===== src/rtl/proc_defs_pkg.sv =====
// Shared pipeline definitions: opcodes, condition codes, flag indices, FSM encodings.
// Used by the decoder and the execute stage. EXECUTE_MUL_EN (in execute_unit) selects
// the iterative multiplier; nothing here depends on it.
package proc_defs;

   localparam int unsigned DATA_W = 32;
   localparam int unsigned ADDR_W = 4;
   localparam int unsigned SUM_W  = DATA_W + 1;
   localparam int unsigned CNT_W  = 5;

   // Data-processing opcodes
   localparam logic [3:0] OP_AND = 4'h0;
   localparam logic [3:0] OP_EOR = 4'h1;
   localparam logic [3:0] OP_SUB = 4'h2;
   localparam logic [3:0] OP_RSB = 4'h3;
   localparam logic [3:0] OP_ADD = 4'h4;
   localparam logic [3:0] OP_ADC = 4'h5;
   localparam logic [3:0] OP_SBC = 4'h6;
   localparam logic [3:0] OP_RSC = 4'h7;
   localparam logic [3:0] OP_TST = 4'h8;
   localparam logic [3:0] OP_TEQ = 4'h9;
   localparam logic [3:0] OP_CMP = 4'hA;
   localparam logic [3:0] OP_CMN = 4'hB;
   localparam logic [3:0] OP_ORR = 4'hC;
   localparam logic [3:0] OP_MOV = 4'hD;
   localparam logic [3:0] OP_BIC = 4'hE;
   localparam logic [3:0] OP_MVN = 4'hF;

   // Condition codes
   localparam logic [3:0] CC_EQ = 4'h0;
   localparam logic [3:0] CC_NE = 4'h1;
   localparam logic [3:0] CC_CS = 4'h2;
   localparam logic [3:0] CC_CC = 4'h3;
   localparam logic [3:0] CC_MI = 4'h4;
   localparam logic [3:0] CC_PL = 4'h5;
   localparam logic [3:0] CC_VS = 4'h6;
   localparam logic [3:0] CC_VC = 4'h7;
   localparam logic [3:0] CC_HI = 4'h8;
   localparam logic [3:0] CC_LS = 4'h9;
   localparam logic [3:0] CC_GE = 4'hA;
   localparam logic [3:0] CC_LT = 4'hB;
   localparam logic [3:0] CC_GT = 4'hC;
   localparam logic [3:0] CC_LE = 4'hD;
   localparam logic [3:0] CC_AL = 4'hE;
   localparam logic [3:0] CC_NV = 4'hF;

   // Bit positions inside the {N,Z,C,V} flag vector
   localparam int unsigned FLAG_N = 3;
   localparam int unsigned FLAG_Z = 2;
   localparam int unsigned FLAG_C = 1;
   localparam int unsigned FLAG_V = 0;

   // Execute FSM encodings
   localparam logic [0:0] ST_IDLE = 1'b0;
   localparam logic [0:0] ST_MUL  = 1'b1;

   typedef struct packed {
      logic n;
      logic z;
      logic c;
      logic v;
   } nzcv_t;

   // Condition-field evaluation against the current flags
   function automatic logic cond_pass(input logic [3:0] cc, input nzcv_t f);
      logic p;
      case (cc)
         CC_EQ:   p = f.z;
         CC_NE:   p = !f.z;
         CC_CS:   p = f.c;
         CC_CC:   p = !f.c;
         CC_MI:   p = f.n;
         CC_PL:   p = !f.n;
         CC_VS:   p = f.v;
         CC_VC:   p = !f.v;
         CC_HI:   p = f.c && !f.z;
         CC_LS:   p = !f.c || f.z;
         CC_GE:   p = (f.n == f.v);
         CC_LT:   p = (f.n != f.v);
         CC_GT:   p = !f.z && (f.n == f.v);
         CC_LE:   p = f.z || (f.n != f.v);
         CC_AL:   p = 1'b1;
         default: p = 1'b0;
      endcase
      return p;
   endfunction

endpackage


===== src/rtl/execute_unit_if.sv =====
// Decoder-to-execute bus: decoded operands/controls in, write port, flags and stall out.
// Signal set is the same with or without EXECUTE_MUL_EN.
interface execute_unit_if;
   import proc_defs::*;

   logic [DATA_W-1:0] operand0;
   logic [DATA_W-1:0] operand1;
   logic [3:0]        operation;
   logic [3:0]        cond;
   logic [ADDR_W-1:0] dest_addr;
   logic              update_flags;
   logic              use_flags;
   logic              shifter_carry;
   logic              NOP;
   logic              mul_req;

   logic              stall;
   logic              wr_en;
   logic [ADDR_W-1:0] wr_addr;
   logic [DATA_W-1:0] wr_data;
   logic [3:0]        flags;
   logic              cond_fail;

   // Upstream (decoder) side
   modport master (
      output operand0, operand1, operation, cond, dest_addr,
             update_flags, use_flags, shifter_carry, NOP, mul_req,
      input  stall, wr_en, wr_addr, wr_data, flags, cond_fail
   );

   // Execute-stage side
   modport slave (
      input  operand0, operand1, operation, cond, dest_addr,
             update_flags, use_flags, shifter_carry, NOP, mul_req,
      output stall, wr_en, wr_addr, wr_data, flags, cond_fail
   );

endinterface


===== src/rtl/execute_unit_mul_iter.sv =====
// Iterative 32x32 multiplier, one shift-add per cycle, low 32 bits of the product.
// Instantiated by execute_unit only when EXECUTE_MUL_EN is defined.
// done/product are combinational so the last partial product lands on the finishing edge.
module mul_iter
   import proc_defs::*;
(
   input  logic              clk,
   input  logic              rst_n,
   input  logic              start,
   input  logic [DATA_W-1:0] a,
   input  logic [DATA_W-1:0] b,
   output logic              busy,
   output logic              done,
   output logic [DATA_W-1:0] product
);

   logic [DATA_W-1:0] a_q;
   logic [DATA_W-1:0] b_q;
   logic [DATA_W-1:0] acc;
   logic [CNT_W-1:0]  count;
   logic [DATA_W-1:0] partial_c;

   // Partial product for the bit selected by count, and the running sum including it
   always_comb begin
      partial_c = b_q[count] ? (a_q << count) : '0;
      product   = acc + partial_c;
      done      = busy && (count == CNT_W'(DATA_W - 1));
   end

   // Operand latch, accumulator and bit counter
   always_ff @(posedge clk) begin
      if (!rst_n) begin
         a_q   <= '0;
         b_q   <= '0;
         acc   <= '0;
         count <= '0;
         busy  <= 1'b0;
      end else if (start) begin
         a_q   <= a;
         b_q   <= b;
         acc   <= '0;
         count <= '0;
         busy  <= 1'b1;
      end else if (busy) begin
         acc   <= product;
         count <= count + CNT_W'(1);
         if (done) begin
            busy <= 1'b0;
         end
      end
   end

endmodule


===== src/rtl/execute_unit.sv =====
// Execute stage: condition check, data-processing ALU, registered write port and NZCV.
// Define EXECUTE_MUL_EN to build in the iterative multiplier and its IDLE/MUL FSM;
// without it mul_req is ignored and stall is tied low.
module execute_unit
   import proc_defs::*;
(
   input logic           clk,
   input logic           rst_n,
   execute_unit_if.slave bus
);

   logic [DATA_W-1:0] alu_x;
   logic [DATA_W-1:0] alu_y;
   logic [SUM_W-1:0]  alu_sum;
   logic [DATA_W-1:0] logic_res;
   logic [DATA_W-1:0] alu_res;
   logic              alu_cin;
   logic              alu_arith;
   logic              alu_test;
   logic [3:0]        alu_flags;
   logic              pass_c;

   logic              wr_en_q;
   logic [ADDR_W-1:0] wr_addr_q;
   logic [DATA_W-1:0] wr_data_q;
   logic [3:0]        flags_q;
   logic              cond_fail_q;

   logic              nxt_wr_en;
   logic [ADDR_W-1:0] nxt_wr_addr;
   logic [DATA_W-1:0] nxt_wr_data;
   logic [3:0]        nxt_flags;
   logic              nxt_cond_fail;

`ifdef EXECUTE_MUL_EN
   logic [0:0]        state;
   logic [0:0]        nxt_state;
   logic              mul_start;
   logic              mul_done;
   logic [DATA_W-1:0] mul_product;
   logic [ADDR_W-1:0] mul_rd;
   logic              mul_s;
   logic              unused_mul_busy;

   mul_iter u_mul (
      .clk     (clk),
      .rst_n   (rst_n),
      .start   (mul_start),
      .a       (bus.operand0),
      .b       (bus.operand1),
      .busy    (unused_mul_busy),
      .done    (mul_done),
      .product (mul_product)
   );

   assign bus.stall = (state == ST_MUL);
`else
   logic unused_mul_req;

   assign unused_mul_req = bus.mul_req;
   assign bus.stall      = 1'b0;
`endif

   assign bus.wr_en     = wr_en_q;
   assign bus.wr_addr   = wr_addr_q;
   assign bus.wr_data   = wr_data_q;
   assign bus.flags     = flags_q;
   assign bus.cond_fail = cond_fail_q;

   assign pass_c = cond_pass(bus.cond, nzcv_t'(flags_q));

   // ALU: operand steering for add/subtract forms, logical results, and new NZCV
   always_comb begin
      alu_x     = bus.operand0;
      alu_y     = bus.operand1;
      alu_cin   = 1'b0;
      alu_arith = 1'b1;
      case (bus.operation)
         OP_SUB, OP_CMP: begin
            alu_y   = ~bus.operand1;
            alu_cin = 1'b1;
         end
         OP_RSB: begin
            alu_x   = bus.operand1;
            alu_y   = ~bus.operand0;
            alu_cin = 1'b1;
         end
         OP_ADD, OP_CMN: alu_cin = 1'b0;
         OP_ADC: alu_cin = bus.use_flags ? flags_q[FLAG_C] : 1'b0;
         OP_SBC: begin
            alu_y   = ~bus.operand1;
            alu_cin = bus.use_flags ? flags_q[FLAG_C] : 1'b1;
         end
         OP_RSC: begin
            alu_x   = bus.operand1;
            alu_y   = ~bus.operand0;
            alu_cin = bus.use_flags ? flags_q[FLAG_C] : 1'b1;
         end
         default: alu_arith = 1'b0;
      endcase

      alu_sum = {1'b0, alu_x} + {1'b0, alu_y} + SUM_W'(alu_cin);

      case (bus.operation)
         OP_AND, OP_TST: logic_res = bus.operand0 & bus.operand1;
         OP_EOR, OP_TEQ: logic_res = bus.operand0 ^ bus.operand1;
         OP_ORR:         logic_res = bus.operand0 | bus.operand1;
         OP_MOV:         logic_res = bus.operand1;
         OP_BIC:         logic_res = bus.operand0 & ~bus.operand1;
         OP_MVN:         logic_res = ~bus.operand1;
         default:        logic_res = '0;
      endcase

      alu_res  = alu_arith ? alu_sum[DATA_W-1:0] : logic_res;
      alu_test = bus.operation inside {OP_TST, OP_TEQ, OP_CMP, OP_CMN};

      alu_flags         = flags_q;
      alu_flags[FLAG_N] = alu_res[DATA_W-1];
      alu_flags[FLAG_Z] = (alu_res == '0);
      alu_flags[FLAG_C] = alu_arith ? alu_sum[DATA_W] : bus.shifter_carry;
      if (alu_arith) begin
         alu_flags[FLAG_V] = (alu_x[DATA_W-1] == alu_y[DATA_W-1]) &&
                             (alu_sum[DATA_W-1] != alu_x[DATA_W-1]);
      end
   end

   // Next-state and next-output logic: accept, squash, execute, or finish a multiply
   always_comb begin
      nxt_wr_en     = 1'b0;
      nxt_cond_fail = 1'b0;
      nxt_wr_addr   = wr_addr_q;
      nxt_wr_data   = wr_data_q;
      nxt_flags     = flags_q;
`ifdef EXECUTE_MUL_EN
      nxt_state     = state;
      mul_start     = 1'b0;
      if (state == ST_MUL) begin
         if (mul_done) begin
            nxt_state   = ST_IDLE;
            nxt_wr_en   = 1'b1;
            nxt_wr_addr = mul_rd;
            nxt_wr_data = mul_product;
            if (mul_s) begin
               nxt_flags[FLAG_N] = mul_product[DATA_W-1];
               nxt_flags[FLAG_Z] = (mul_product == '0);
            end
         end
      end else
`endif
      if (!bus.NOP) begin
         if (!pass_c) begin
            nxt_cond_fail = 1'b1;
         end
`ifdef EXECUTE_MUL_EN
         else if (bus.mul_req) begin
            mul_start = 1'b1;
            nxt_state = ST_MUL;
         end
`endif
         else begin
            if (!alu_test) begin
               nxt_wr_en   = 1'b1;
               nxt_wr_addr = bus.dest_addr;
               nxt_wr_data = alu_res;
            end
            if (alu_test || bus.update_flags) begin
               nxt_flags = alu_flags;
            end
         end
      end
   end

`ifdef EXECUTE_MUL_EN
   // FSM state register
   always_ff @(posedge clk) begin
      if (!rst_n) begin
         state <= ST_IDLE;
      end else begin
         state <= nxt_state;
      end
   end

   // Destination and S bit of the multiply in flight
   always_ff @(posedge clk) begin
      if (!rst_n) begin
         mul_rd <= '0;
         mul_s  <= 1'b0;
      end else if (mul_start) begin
         mul_rd <= bus.dest_addr;
         mul_s  <= bus.update_flags;
      end
   end
`endif

   // Registered write port, flags and squash pulse
   always_ff @(posedge clk) begin
      if (!rst_n) begin
         wr_en_q     <= 1'b0;
         wr_addr_q   <= '0;
         wr_data_q   <= '0;
         flags_q     <= '0;
         cond_fail_q <= 1'b0;
      end else begin
         wr_en_q     <= nxt_wr_en;
         wr_addr_q   <= nxt_wr_addr;
         wr_data_q   <= nxt_wr_data;
         flags_q     <= nxt_flags;
         cond_fail_q <= nxt_cond_fail;
      end
   end

endmodule


===== src/flat_wrapper.sv =====
// flat-port wrapper written by rule: the top's interface ports become plain ports
module execute_unit_flat import proc_defs::*;
  (clk, rst_n, bus_operand0, bus_operand1, bus_operation, bus_cond, bus_dest_addr, bus_update_flags, bus_use_flags, bus_shifter_carry, bus_NOP, bus_mul_req, bus_stall, bus_wr_en, bus_wr_addr, bus_wr_data, bus_flags, bus_cond_fail);
  execute_unit_if bus_i ();
  input logic clk;
  input logic rst_n;
  input wire logic [$bits(bus_i.operand0)-1:0] bus_operand0;
  input wire logic [$bits(bus_i.operand1)-1:0] bus_operand1;
  input wire logic [$bits(bus_i.operation)-1:0] bus_operation;
  input wire logic [$bits(bus_i.cond)-1:0] bus_cond;
  input wire logic [$bits(bus_i.dest_addr)-1:0] bus_dest_addr;
  input wire logic [$bits(bus_i.update_flags)-1:0] bus_update_flags;
  input wire logic [$bits(bus_i.use_flags)-1:0] bus_use_flags;
  input wire logic [$bits(bus_i.shifter_carry)-1:0] bus_shifter_carry;
  input wire logic [$bits(bus_i.NOP)-1:0] bus_NOP;
  input wire logic [$bits(bus_i.mul_req)-1:0] bus_mul_req;
  output wire logic [$bits(bus_i.stall)-1:0] bus_stall;
  output wire logic [$bits(bus_i.wr_en)-1:0] bus_wr_en;
  output wire logic [$bits(bus_i.wr_addr)-1:0] bus_wr_addr;
  output wire logic [$bits(bus_i.wr_data)-1:0] bus_wr_data;
  output wire logic [$bits(bus_i.flags)-1:0] bus_flags;
  output wire logic [$bits(bus_i.cond_fail)-1:0] bus_cond_fail;
  assign bus_i.operand0 = bus_operand0;
  assign bus_i.operand1 = bus_operand1;
  assign bus_i.operation = bus_operation;
  assign bus_i.cond = bus_cond;
  assign bus_i.dest_addr = bus_dest_addr;
  assign bus_i.update_flags = bus_update_flags;
  assign bus_i.use_flags = bus_use_flags;
  assign bus_i.shifter_carry = bus_shifter_carry;
  assign bus_i.NOP = bus_NOP;
  assign bus_i.mul_req = bus_mul_req;
  assign bus_stall = bus_i.stall;
  assign bus_wr_en = bus_i.wr_en;
  assign bus_wr_addr = bus_i.wr_addr;
  assign bus_wr_data = bus_i.wr_data;
  assign bus_flags = bus_i.flags;
  assign bus_cond_fail = bus_i.cond_fail;
  execute_unit u_core (.clk(clk), .rst_n(rst_n), .bus(bus_i));
endmodule

===== config.mk =====
export PLATFORM = ihp-sg13g2
export DESIGN_NAME = execute_unit_flat
export DESIGN_NICKNAME = d
export VERILOG_FILES = /design/src/rtl/proc_defs_pkg.sv /design/src/rtl/execute_unit_if.sv /design/src/rtl/execute_unit_mul_iter.sv /design/src/rtl/execute_unit.sv /design/src/flat_wrapper.sv
export SDC_FILE = /design/constraint.sdc
export NUM_CORES = 1
export LEC_CHECK = 0
export BUFFER_PORTS_ARGS = -buffer_cell sg13g2_buf_4
export CAP_MARGIN = 30
export CORE_MARGIN = 22
export CORE_UTILIZATION = 55
export CTS_CLUSTER_DIAMETER = 200
export DETAILED_ROUTE_END_ITERATION = 10
export GPL_TIMING_DRIVEN = 0
export PLACE_DENSITY_LB_ADDON = 0.15
export SYNTH_ARGS = -nofsm -noshare
export SYNTH_HDL_FRONTEND = slang
export SYNTH_SLANG_ARGS = --single-unit

===== constraint.sdc =====
create_clock -name clk -period 4.65 [get_ports clk]
set_input_delay 0.93 -clock clk [delete_from_list [all_inputs] [get_ports clk]]
set_output_delay 0.93 -clock clk [all_outputs]
set_load 0.05 [all_outputs]

# Yosys cells after proc, flatten, opt, wreduce, memory -nomap -nowiden
# Index checks and enable logic that the tools add are counted.
dict set report classes {
  bitwise_logic 10
  add_sub_neg 2
  n_eq_ne 33
  reduce_logical 26
  mux 12
}
# operator n
set op_table {}
lappend op_table {{32-bit case mux with 6 select lines} 1}
lappend op_table {{32-bit AND} 2}
lappend op_table {{32-bit two-way mux} 2}
lappend op_table {{32-bit NOT} 2}
lappend op_table {{32-bit case mux with 2 select lines} 1}
lappend op_table {{4-bit == test, second input constant} 15}
lappend op_table {{32-bit by 32-bit adder with 33-bit output} 1}
lappend op_table {{33-bit by 1-bit adder with 33-bit output} 1}
lappend op_table {{4-bit by 3-bit == test with 1-bit output, second input constant} 8}
lappend op_table {{32-bit logical NOT} 1}
lappend op_table {{32-bit bitwise OR} 1}
lappend op_table {{32-bit bitwise XOR} 1}
lappend op_table {{4-bit by 2-bit == test with 1-bit output, second input constant} 4}
lappend op_table {{1-bit case mux with 15 select lines} 1}
lappend op_table {{2-bit OR reduction} 5}
lappend op_table {{3-bit OR reduction} 3}
lappend op_table {{4-bit by 1-bit == test with 1-bit output, second input constant} 2}
lappend op_table {{4-bit logical NOT} 2}
lappend op_table {{8-bit OR reduction} 1}
lappend op_table {{1-bit two-way mux} 6}
lappend op_table {{3-bit AND reduction} 2}
lappend op_table {{1-bit logical NOT} 4}
lappend op_table {{1-bit NOT} 4}
lappend op_table {{4-bit AND reduction} 1}
lappend op_table {{other kinds (6)} 12}
dict set report word_totals {
  out_inout_bits 43
  wordCells 89
  register_bits 42
}

# Longest topological paths before layout
# Gate-level depths: netlist of run 1.
dict set report depth {
  word_depth 7
  ltp_mapped 24
  mapped_depth_nobuf 17
}

# Worst setup path after synthesis of run 1
# Ideal clock, no wire load.
dict set report synth_timing {
  kind {input -> register}
  startpoint {input port bus_operation[2]}
  endpoint {register u_core.flags_q[2], in the netlist u_core.bus.flags[2]}
  cell_stages 23
  path_slack_ns 1.069
  setup_ns 0.118
  arrival_ns 3.463
  required_time_ns 4.532
  path_cell_list {buf_8 > and2_1 > buf_4 > nor2_1 > buf_4 > a221oi_1 > a22oi_1 > nor2b_1 > a221oi_1 > nand4_1 > a21oi_2 > o21ai_1 > buf_4 > o21ai_1 > buf_2 > o21ai_1 > o21ai_1 > nand4_1 > nand4_1 > buf_4 > xor2_1 > a221oi_1 > a21o_1}
}
dict set report synth_between {
  elab_chain_cells 7
}
# item line
set synth_rtl {}
lappend synth_rtl {{from (decl)} flat_wrapper.sv:9} ;# input wire logic [$bits(bus_i.operation)-1:0] bus_operation;
lappend synth_rtl {{4-bit by 2-bit == test with 1-bit output, or another cell as far along} execute_unit.sv:78} ;# case (bus.operation)
lappend synth_rtl {{3-bit OR reduction (no line) or 2-bit OR reduction (tied branches)} -}
lappend synth_rtl {{32-bit case mux with 2 select lines or 32-bit two-way mux (tied branches)} execute_unit.sv:78}
lappend synth_rtl {{32-bit by 32-bit adder with 33-bit output} execute_unit.sv:102} ;# alu_sum = {1'b0, alu_x} + {1'b0, alu_y} + SUM_W'(alu_cin);
lappend synth_rtl {{33-bit by 1-bit adder with 33-bit output} execute_unit.sv:102}
lappend synth_rtl {{32-bit two-way mux} execute_unit.sv:114} ;# alu_res = alu_arith ? alu_sum[DATA_W-1:0] : logic_res;
lappend synth_rtl {{32-bit logical NOT} execute_unit.sv:119} ;# alu_flags[FLAG_Z] = (alu_res == '0);
lappend synth_rtl {{to (signal assigned)} execute_unit.sv:207} ;# flags_q <= nxt_flags;
lappend synth_rtl {{to (decl)} execute_unit.sv:26} ;# logic [3:0] flags_q;
# Parallel ways exist; a longest one is shown, timed or not.
# A chain may end at the register's enable or synchronous reset.

# Worst setup path after layout of run 1
dict set report layout_timing {
  startpoint {input port bus_operation[1]}
  endpoint {register u_core.flags_q[2], in the netlist u_core.bus.flags[2]}
}
# The elaborated chain is that of the path after synthesis.

==> out/metrics.csv, run 1 <==
metric,value,unit
CP arrival,4590,ps
worst r2r path cells,24,
Power Density,87.76,mW/mm²
Synth Warn #,1,
# Taps,0,
critical path class,input port to flop,
post-synthesis mux area share,0.9800,%
post-synthesis compound-gate area fraction,32.45,%
die area,0.04374,mm²
initial drt markers,1377,
CTS tree,done,
largest family of logic cells by synthesized area,simple AND/OR/NAND/NOR gates,
Vias/cell,7.049,
total power,0.001603,W
hold endpoint,u_core.bus.wr_addr[1],
vias in the first global route,10924,
drt wl/cell,31.18,µm
# hold bufs at CTS,0,
maxcap violations,0,
Num CTS Buffers,9,
leading area contributor after synthesis,dfrbpq_1,
Pins Over Slew Limit,0,
"setup slack, reg-to-reg",1550,ps
first-pass GRT wire length,78930,µm
worst skew pair latency,170,ps
Die Ht,209.1,µm
Routed Antenna Nets,0,
multi-input combinational cell area,0.01131,mm²
Final TNS setup,0,ps
CP Max Fanout,8,
"Remaining Overflow, GRT",0,
Simple-Gate Fraction of Synth Area,32.85,%
largest net degree at the start of global routing,9,
Hold Path Class,flop to flop,
Commonest cells post-synth,"202 x nor2_1, 178 x o21ai_1, 145 x a21oi_1",
cells after synthesis,1422,
minimum clock period,4541,ps
I/O pin count,126,
RR Startpoint,u_core.bus.flags[1],
# rows,43,
Post-Syn Area,0.01500,mm²
fin nets,1802,
Seq cells post-synth,42,
Sink Count,42,
worst hold start,u_core.bus.wr_addr[1],
Layout Cells excl Fill,1723,
Area Overhead vs Synth,21.77,%
"Seq/Total Area, Yosys",13.72,%
dpl cells,1667,
starting utilization of the core area,56.05,%
Final Hold Vio Count,0,
Max VDD drop,1485,µV
share of layout cells above drive strength 1,11.32,%
most frequent cell after synthesis,nor2_1,
r2r endpoint,u_core.bus.flags[2],
leak pwr,619.6,nW
outcome,finished clean,
slew margin rel.,80.64,%
Chip Width,209.1,µm
Slew @ Worst Pin,485.5,ps
syn_area_per_cell,10.55,µm²
post-synth top area share,13.72,%
Slowest cell on crit path,o21ai_1,
final worst-path cycle share,97.65,%
GPL Wtd Cong,0.5695,
Setup crit start kind,input port,
number of fill cells,1492,
kind of end point of the critical path,flop,
clock skew,1.987,ps
CTS H-tree depth,3,
DRT Wirelength,53720,µm
Worst path max stage delay,180,ps
Unique masters post-synth,37,
clock-pin slew on the worst setup and hold paths,30,ps
n_diodes,0,
FMAX,220.2,MHz
xor and xnor area share after synthesis,8.711,%
Root Driver,buf_8,
Final Setup Violations,0,
GRT Total Usage,15.56,%
clk buf depth,2,
Worst EP required,4700,ps
Area contributors post-synth,"dfrbpq_1 14%, o21ai_1 11%, nor2_1 9.8%",
Main synth FF type,dfrbpq_1,
1st-pass router iterations,5,
sequential cell area,0.002058,mm²
max-fanout violation count,0,
Core Region,0.02676,mm²
post-DP HPWL,43300,µm
IO buf count,81,
Hold Crit Depth,2,
vias,12146,
DRC violation count after routing,0,
initial antenna violation count,0,
-- kinds of logic after synthesis --
kind of cell | Yosys count
and+or+nand+nor | 588
DFF | 42
other | 2
AOI/OAI and AO/OA | 477
buffers and inverters | 216
xor gates and xnor gates | 90
muxes | 7
-- power breakdown --
group,total (W),switching [W],internal [W]
Clock,0.000243,0.0000961,0.000146
Sequential,0.000540,0.0000125,0.000527
Combinational,0.000821,0.000508,0.000312
-- metal layers --
metal,up-vias,wire [µm],GRT usage (%)
Metal2,5435,21040,36.40
Metal1,5556,-,-
Metal4,82,8066,1.885
Metal5,-,745,0.2040
Metal3,1073,23870,25.15
-- metrics by stage --
step / hold WS [ps] / area, µm² / setup slack, ps / utilization [%]
finish: 294.8 / 18270 / 109.3 / 68.26
global route: 304.3 / 18270 / -4.834 / 68.26
CTS: 299.0 / 17990 / 2.530 / 67.22
detailed placement: 291.3 / 17370 / -1482 / 64.89
global placement: 289.0 / 16470 / -141.8 / 61.56
floorplan: 424.5 / 15300 / 1069 / -
-- layout by cell type (no fill, tap or decap), drive strengths merged --
master | Yosys | final
nand4 | 14 | 14
nor4 | 17 | 17
buf | 164 | 418
mux2 | 6 | 6
nor3 | 72 | 72
tiehi | 1 | 42
nand3b | 7 | 7
nor2b | 39 | 39
a221oi | 56 | 56
o21ai | 178 | 178
or4 | 3 | 3
or2 | 13 | 13
mux4 | 1 | 1
xor2 | 28 | 28
nand3 | 35 | 35
dfrbpq | 42 | 42
a22oi | 68 | 68
and4 | 4 | 4
a21o | 27 | 27
inv | 52 | 58
and3 | 6 | 6
nand2 | 119 | 119
tielo | 1 | 1
and2 | 20 | 20
a21oi | 148 | 148
nand2b | 32 | 32
nor2 | 203 | 203
xnor2 | 62 | 62
or3 | 4 | 4
-- worst max-delay path by stage --
stage | startpoint | endpoint | slack (ps) | cells past startpoint
2_1_floorplan | bus_operation[2] | u_core.bus.flags[2] | 1070 | 23
3_3_place_gp | bus_operation[3] | u_core.bus.flags[2] | -140 | 22
3_5_place_dp | bus_operation[3] | u_core.bus.flags[2] | -1480 | 29
4_1_cts | bus_operation[0] | u_core.bus.flags[2] | 3 | 24
5_1_grt | bus_operation[3] | u_core.bus.wr_data[3] | -5 | 39
6_report | bus_operation[1] | u_core.bus.flags[2] | 110 | 30
-- flip-flops by register name (all words and copies together) (netlist names) --
name and cells:
u_core.bus.cond_fail 1, u_core.bus.flags 4, u_core.bus.wr_addr 4, u_core.bus.wr_data 32
u_core.bus.wr_en 1
-- repair_timing --
item / in CTS / in global routing
setup buffers: 32 / 9
pin swaps: 6 / 10
endpoints found under the setup margin: 23 / 11
resized for setup: 47 / 37
-- layout make-up --
cell class | count | share of cell area [%]
Sequential cell | 42 | 11.26
Tie cell | 43 | 1.709
Clock inverter | 6 | 0.1788
Timing Repair Buffer | 245 | 14.33
Buffer | 164 | 7.907
Clock buffer | 9 | 1.162
Multi-Input combinational cell | 1162 | 61.90
Inverter | 52 | 1.550
-- critical path, delay by kind of cell --
family	cells	cell delay, ps
AOI/OAI and AO/OA	8	950
buffers and inverters	13	1600
and+or+nand+nor	8	1010
xor gates and xnor gates	1	110
(Power assumes the default switching activity.)
==> run 2: changes to the inputs <==
- clock period: 4.65 -> 5.5 ns (I/O delays scaled with it)
==> run 2 against run 1 <==
Compared with the run above:
- clock power fell by 16%
- total power is 17% lower
- first-iteration DRC count is 3.2% lower
- sequential share of layout area increased by 0.34 points
==> out/metrics.csv, run 2 (synthesized netlist as in run 1, its figures left out) <==
metric,value,unit
CP Max Fanout,8,
max-fanout violation count,0,
die area,0.04374,mm²
total power,0.001323,W
Final Setup Violations,0,
Routed Antenna Nets,0,
initial antenna violation count,0,
WL Metal2,21050,µm
leak pwr,646.1,nW
DP Worst Slack,-802.1,ps
crit-path leading delay family,buffers and inverters,
minimum clock period,5267,ps
Crit path depth,30,
1st-pass router iterations,5,
slew margin rel.,79.30,%
r2r endpoint,u_core.bus.flags[2],
worst r2r path cells,23,
routed length on Metal3,23860,µm
Vias/cell,7.028,
CTS tree,done,
Final TNS setup,0,ps
drt wl/cell,31.24,µm
fin nets,1772,
Worst path max stage delay,200,ps
DRC violation count after routing,0,
Num CTS Buffers,9,
Chip Width,209.1,µm
clock-pin slew on the worst setup and hold paths,30,ps
Hold Path Class,flop to flop,
Worst Setup SP,bus_operation[3],
CTS H-tree depth,3,
first-pass GRT wire length,78030,µm
RSZ-0062 raised after global routing,no,
final core occ,66.27,%
Worst EP required,5550,ps
Die Ht,209.1,µm
GRT Total Usage,15.40,%
Setup crit start kind,input port,
critical path class,input port to flop,
kind of end point of the critical path,flop,
number of fill cells,1514,
cell mode on critical path,buf_2,
Slowest cell on crit path,and4_1,
"setup slack, reg-to-reg",2250,ps
maxcap violations,0,
Sink Count,42,
# rows,43,
"Remaining Overflow, GRT",0,
max reg flops,32,
CP Capture Point,u_core.bus.flags[2],
vias in the first global route,10817,
starting utilization of the core area,56.05,%
Power Density,74.62,mW/mm²
Final Hold Vio Count,0,
RR Startpoint,u_core.bus.flags[1],
# Taps,0,
Root Driver,buf_8,
clock skew,1.687,ps
clk buf depth,2,
Core Region,0.02676,mm²
CP arrival,5320,ps
Max VDD drop,1126,µV
outcome,finished clean,
Pins Over Slew Limit,0,
n_diodes,0,
Slew @ Worst Pin,519.1,ps
FMAX,189.9,MHz
GPL Wtd Cong,0.5695,
I/O pin count,126,
worst hold start,u_core.bus.wr_addr[1],
worst path bufs/invs,21,
Min Hold Slack,294.8,ps
Area Overhead vs Synth,18.23,%
post-DP HPWL,43300,µm
IO buf count,81,
fin worst setup slack,232.7,ps
worst skew pair latency,170,ps
DRT Wirelength,52890,µm
Metal4 WL,7293,µm
"commonest non-fill, non-tap cell in the layout",buf_1,
"commonest cells after routing, fill and taps aside","234 x buf_1, 202 x nor2_1, 178 x o21ai_1, 145 x a21oi_1, 119 x nand2_1",
uppermost routed layer,Metal5,
final worst-path cycle share,95.77,%
largest net degree at the start of global routing,9,
vias,11898,
initial drt markers,1333,
share of layout cells above drive strength 1,9.510,%
## run 2: metrics by stage
stage,cell area [µm²],instances
floorplan,15300,1463
global placement,16470,1544
detailed placement,17370,1667
CTS,17650,1685
global route,17730,1693
finish,17730,1693
## run 2: cell type report
cell class / count / area (µm²) / area share [%]
Clock inverter: 6 / 32.66 / 0.1842
Buffer: 164 / 1395 / 7.868
Inverter: 52 / 283.0 / 1.596
Tie cell: 43 / 312.1 / 1.760
Timing Repair Buffer: 215 / 2192 / 12.36
Clock buffer: 9 / 212.3 / 1.197
Multi-Input combinational cell: 1162 / 11250 / 63.43
Sequential cell: 42 / 2058 / 11.60
## run 2: routing by layer
layer,global-route usage (%),up-vias
Metal5,0.2275,-
Metal2,35.53,5391
Metal1,-,5488
Metal3,25.22,946
Metal4,1.915,73
## run 2: worst min-delay path by stage
stage	endpoint	cells past startpoint	slack (ps)
floorplan	u_core.bus.wr_addr[1]	2	420
CTS	u_core.bus.wr_addr[1]	2	300
finish	u_core.bus.wr_addr[1]	2	290
global placement	u_core.bus.wr_data[23]	2	290
global route	u_core.bus.wr_addr[1]	2	300
detailed placement	u_core.bus.wr_addr[1]	2	290
## run 2: repair_timing
item                       in CTS  in global routing
pin swaps                       1                  6
setup buffers                   3                  8
setup endpoints to repair       8                  5
gates resized for setup         8                 12
hold buffers                    0                  0
## run 2: power breakdown
| group | internal [W] | switching, W |
|---|---|---|
| sequential | 0.000446 | 0.0000105 |
| clock | 0.000123 | 0.0000808 |
| combinational | 0.000243 | 0.000419 |
| total | 0.000812 | 0.000511 |
## run 2: tightest hold or removal path: stages (launching register included)
cell and delay, ps:
dfrbpq_1 170, nand2_1 30, a21oi_1 50
==> run 3: changes to the inputs <==
- BUFFER_PORTS_ARGS: -buffer_cell sg13g2_buf_4 -> -buffer_cell sg13g2_buf_1
==> run 3 against run 2 <==
Compared with the run above:
- hold slack got worse by 1.5 ps
- die area did not move
- worst setup slack improved by 33 ps
- non-clock buffer count fell by 1
- clock power barely moved
- total power fell by 2.1%
- sequential cell count did not move
- first-iteration DRC count rose by 2.6%
- register-to-register slack got worse by 110 ps
- sequential share of layout area rose by 0.40 points
- wire length fell by 1.4%
- clock skew barely moved
==> out/metrics.csv, run 3 (synthesized netlist as in run 1, its figures left out) <==
metric,value,unit
Hold Path Class,flop to flop,
first-pass GRT wire length,77150,µm
clk buf depth,2,
CP arrival,5290,ps
Setup crit start kind,input port,
largest net degree at the start of global routing,9,
# hold bufs at CTS,0,
kind of end point of the critical path,flop,
CTS H-tree depth,3,
Final Hold Vio Count,0,
share of layout cells above drive strength 1,4.905,%
n_diodes,0,
cell mode on critical path,buf_2,
worst skew pair latency,170,ps
DRC violation count after routing,0,
critical path class,input port to flop,
fin nets,1771,
maxcap violations,0,
I/O pin count,126,
Vias/cell,7.007,
Final Setup Violations,0,
Sink Count,42,
Slew @ Worst Pin,502.0,ps
minimum clock period,5234,ps
GRT Total Usage,15.26,%
IO buf count,81,
Pins Over Slew Limit,0,
final core occ,64.07,%
die area,0.04374,mm²
Hold Crit Depth,2,
"Remaining Overflow, GRT",0,
leak pwr,654.5,nW
Core Region,0.02676,mm²
Slowest cell on crit path,and4_1,
vias,11855,
Final TNS setup,0,ps
Root Driver,buf_8,
Routed Antenna Nets,0,
Area Overhead vs Synth,14.31,%
max-fanout violation count,0,
RSZ-0062 raised after global routing,no,
"commonest cells after routing, fill and taps aside","312 x buf_1, 202 x nor2_1, 178 x o21ai_1, 145 x a21oi_1, 118 x nand2_1",
Max VDD drop,1205,µV
GPL Wtd Cong,0.5747,
DRT Wirelength,52170,µm
max reg flops,32,
"commonest non-fill, non-tap cell in the layout",buf_1,
clock skew,1.318,ps
outcome,finished clean,
CP Max Fanout,8,
CTS tree,done,
starting utilization of the core area,56.05,%
Worst EP required,5560,ps
1st-pass router iterations,6,
post-DP HPWL,42830,µm
initial antenna violation count,0,
Num CTS Buffers,9,
Worst path max stage delay,200,ps
Chip Width,209.1,µm
# Taps,0,
initial drt markers,1367,
vias in the first global route,10707,
drt wl/cell,30.83,µm
Power Density,75.55,mW/mm²
# rows,43,
FMAX,191.1,MHz
clock-pin slew on the worst setup and hold paths,30,ps
slew margin rel.,79.98,%
Die Ht,209.1,µm
worst r2r path cells,22,
final worst-path cycle share,95.17,%
==> run 3: changes by cell type in the layout (fill, tap and decap cells not counted), sizes merged <==
| cell | change |
|---|---|
| buf | -1 |
==> run 3: path summary, 6_finish.rpt <==
check | from | end | slack, ps
max | bus_operation[3] | u_core.bus.flags[2] | 270
min | u_core.bus.wr_addr[2] | u_core.bus.wr_addr[2] | 290
max reg2reg | u_core.bus.flags[1] | u_core.bus.flags[2] | 2140
min reg2reg | u_core.bus.wr_addr[2] | u_core.bus.wr_addr[2] | 290
==> run 3: critical path: cells and delay by family <==
kind	cells	cell delay (ps)
AOI/OAI and AO/OA	3	400
xor gates and xnor gates	1	140
buffers and inverters	21	2960
and+or+nand+nor	5	680
==> run 3: what timing repair did <==
item | 4_1_cts | 5_1_grt
endpoints found under the setup margin | 8 | 10
pin swaps | 3 | 2
setup buffers | 5 | 5
resized for setup | 7 | 17
==> run 3: final cells by class <==
type                            instances  area [µm²]
Clock inverter                          6       32.66
Tie cell                               43       312.1
Inverter                               52       283.0
Buffer                                164        1395
Clock buffer                            9       212.3
Fill cell                            1587        9615
Sequential cell                        42        2058
Timing Repair Buffer                  214        1600
Multi-Input combinational cell       1162       11250
==> run 3: power breakdown <==
part,switching (W),total (W),internal [W]
clock network,0.0000801,0.000204,0.000123
logic,0.000418,0.000636,0.000218
registers,0.00000921,0.000455,0.000446
total,0.000508,0.00130,0.000787
==> run 3: per-stage QoR <==
stage / setup slack, ps / instances / total power [W] / cell area (µm²) / hold slack [ps]
6_report: 265.9 / 1692 / 0.001295 / 17150 / 293.3
4_1_cts: 17.86 / 1687 / 0.001270 / 17070 / 297.9
2_1_floorplan: 1749 / 1463 / 0.0008809 / 15300 / 424.5
3_5_place_dp: -730.2 / 1667 / 0.001063 / 16780 / 290.1
5_1_grt: 16.03 / 1692 / 0.001355 / 17150 / 306.7
3_3_place_gp: 553.2 / 1544 / 0.001027 / 15890 / 285.5
==> run 3: routing by layer <==
metal,global-route usage [%],vias to the layer above,wire length (µm)
Metal1,-,5492,-
Metal2,35.66,5329,20890
Metal3,24.51,971,23700
Metal4,2.105,63,7084
Metal5,0.1726,-,495
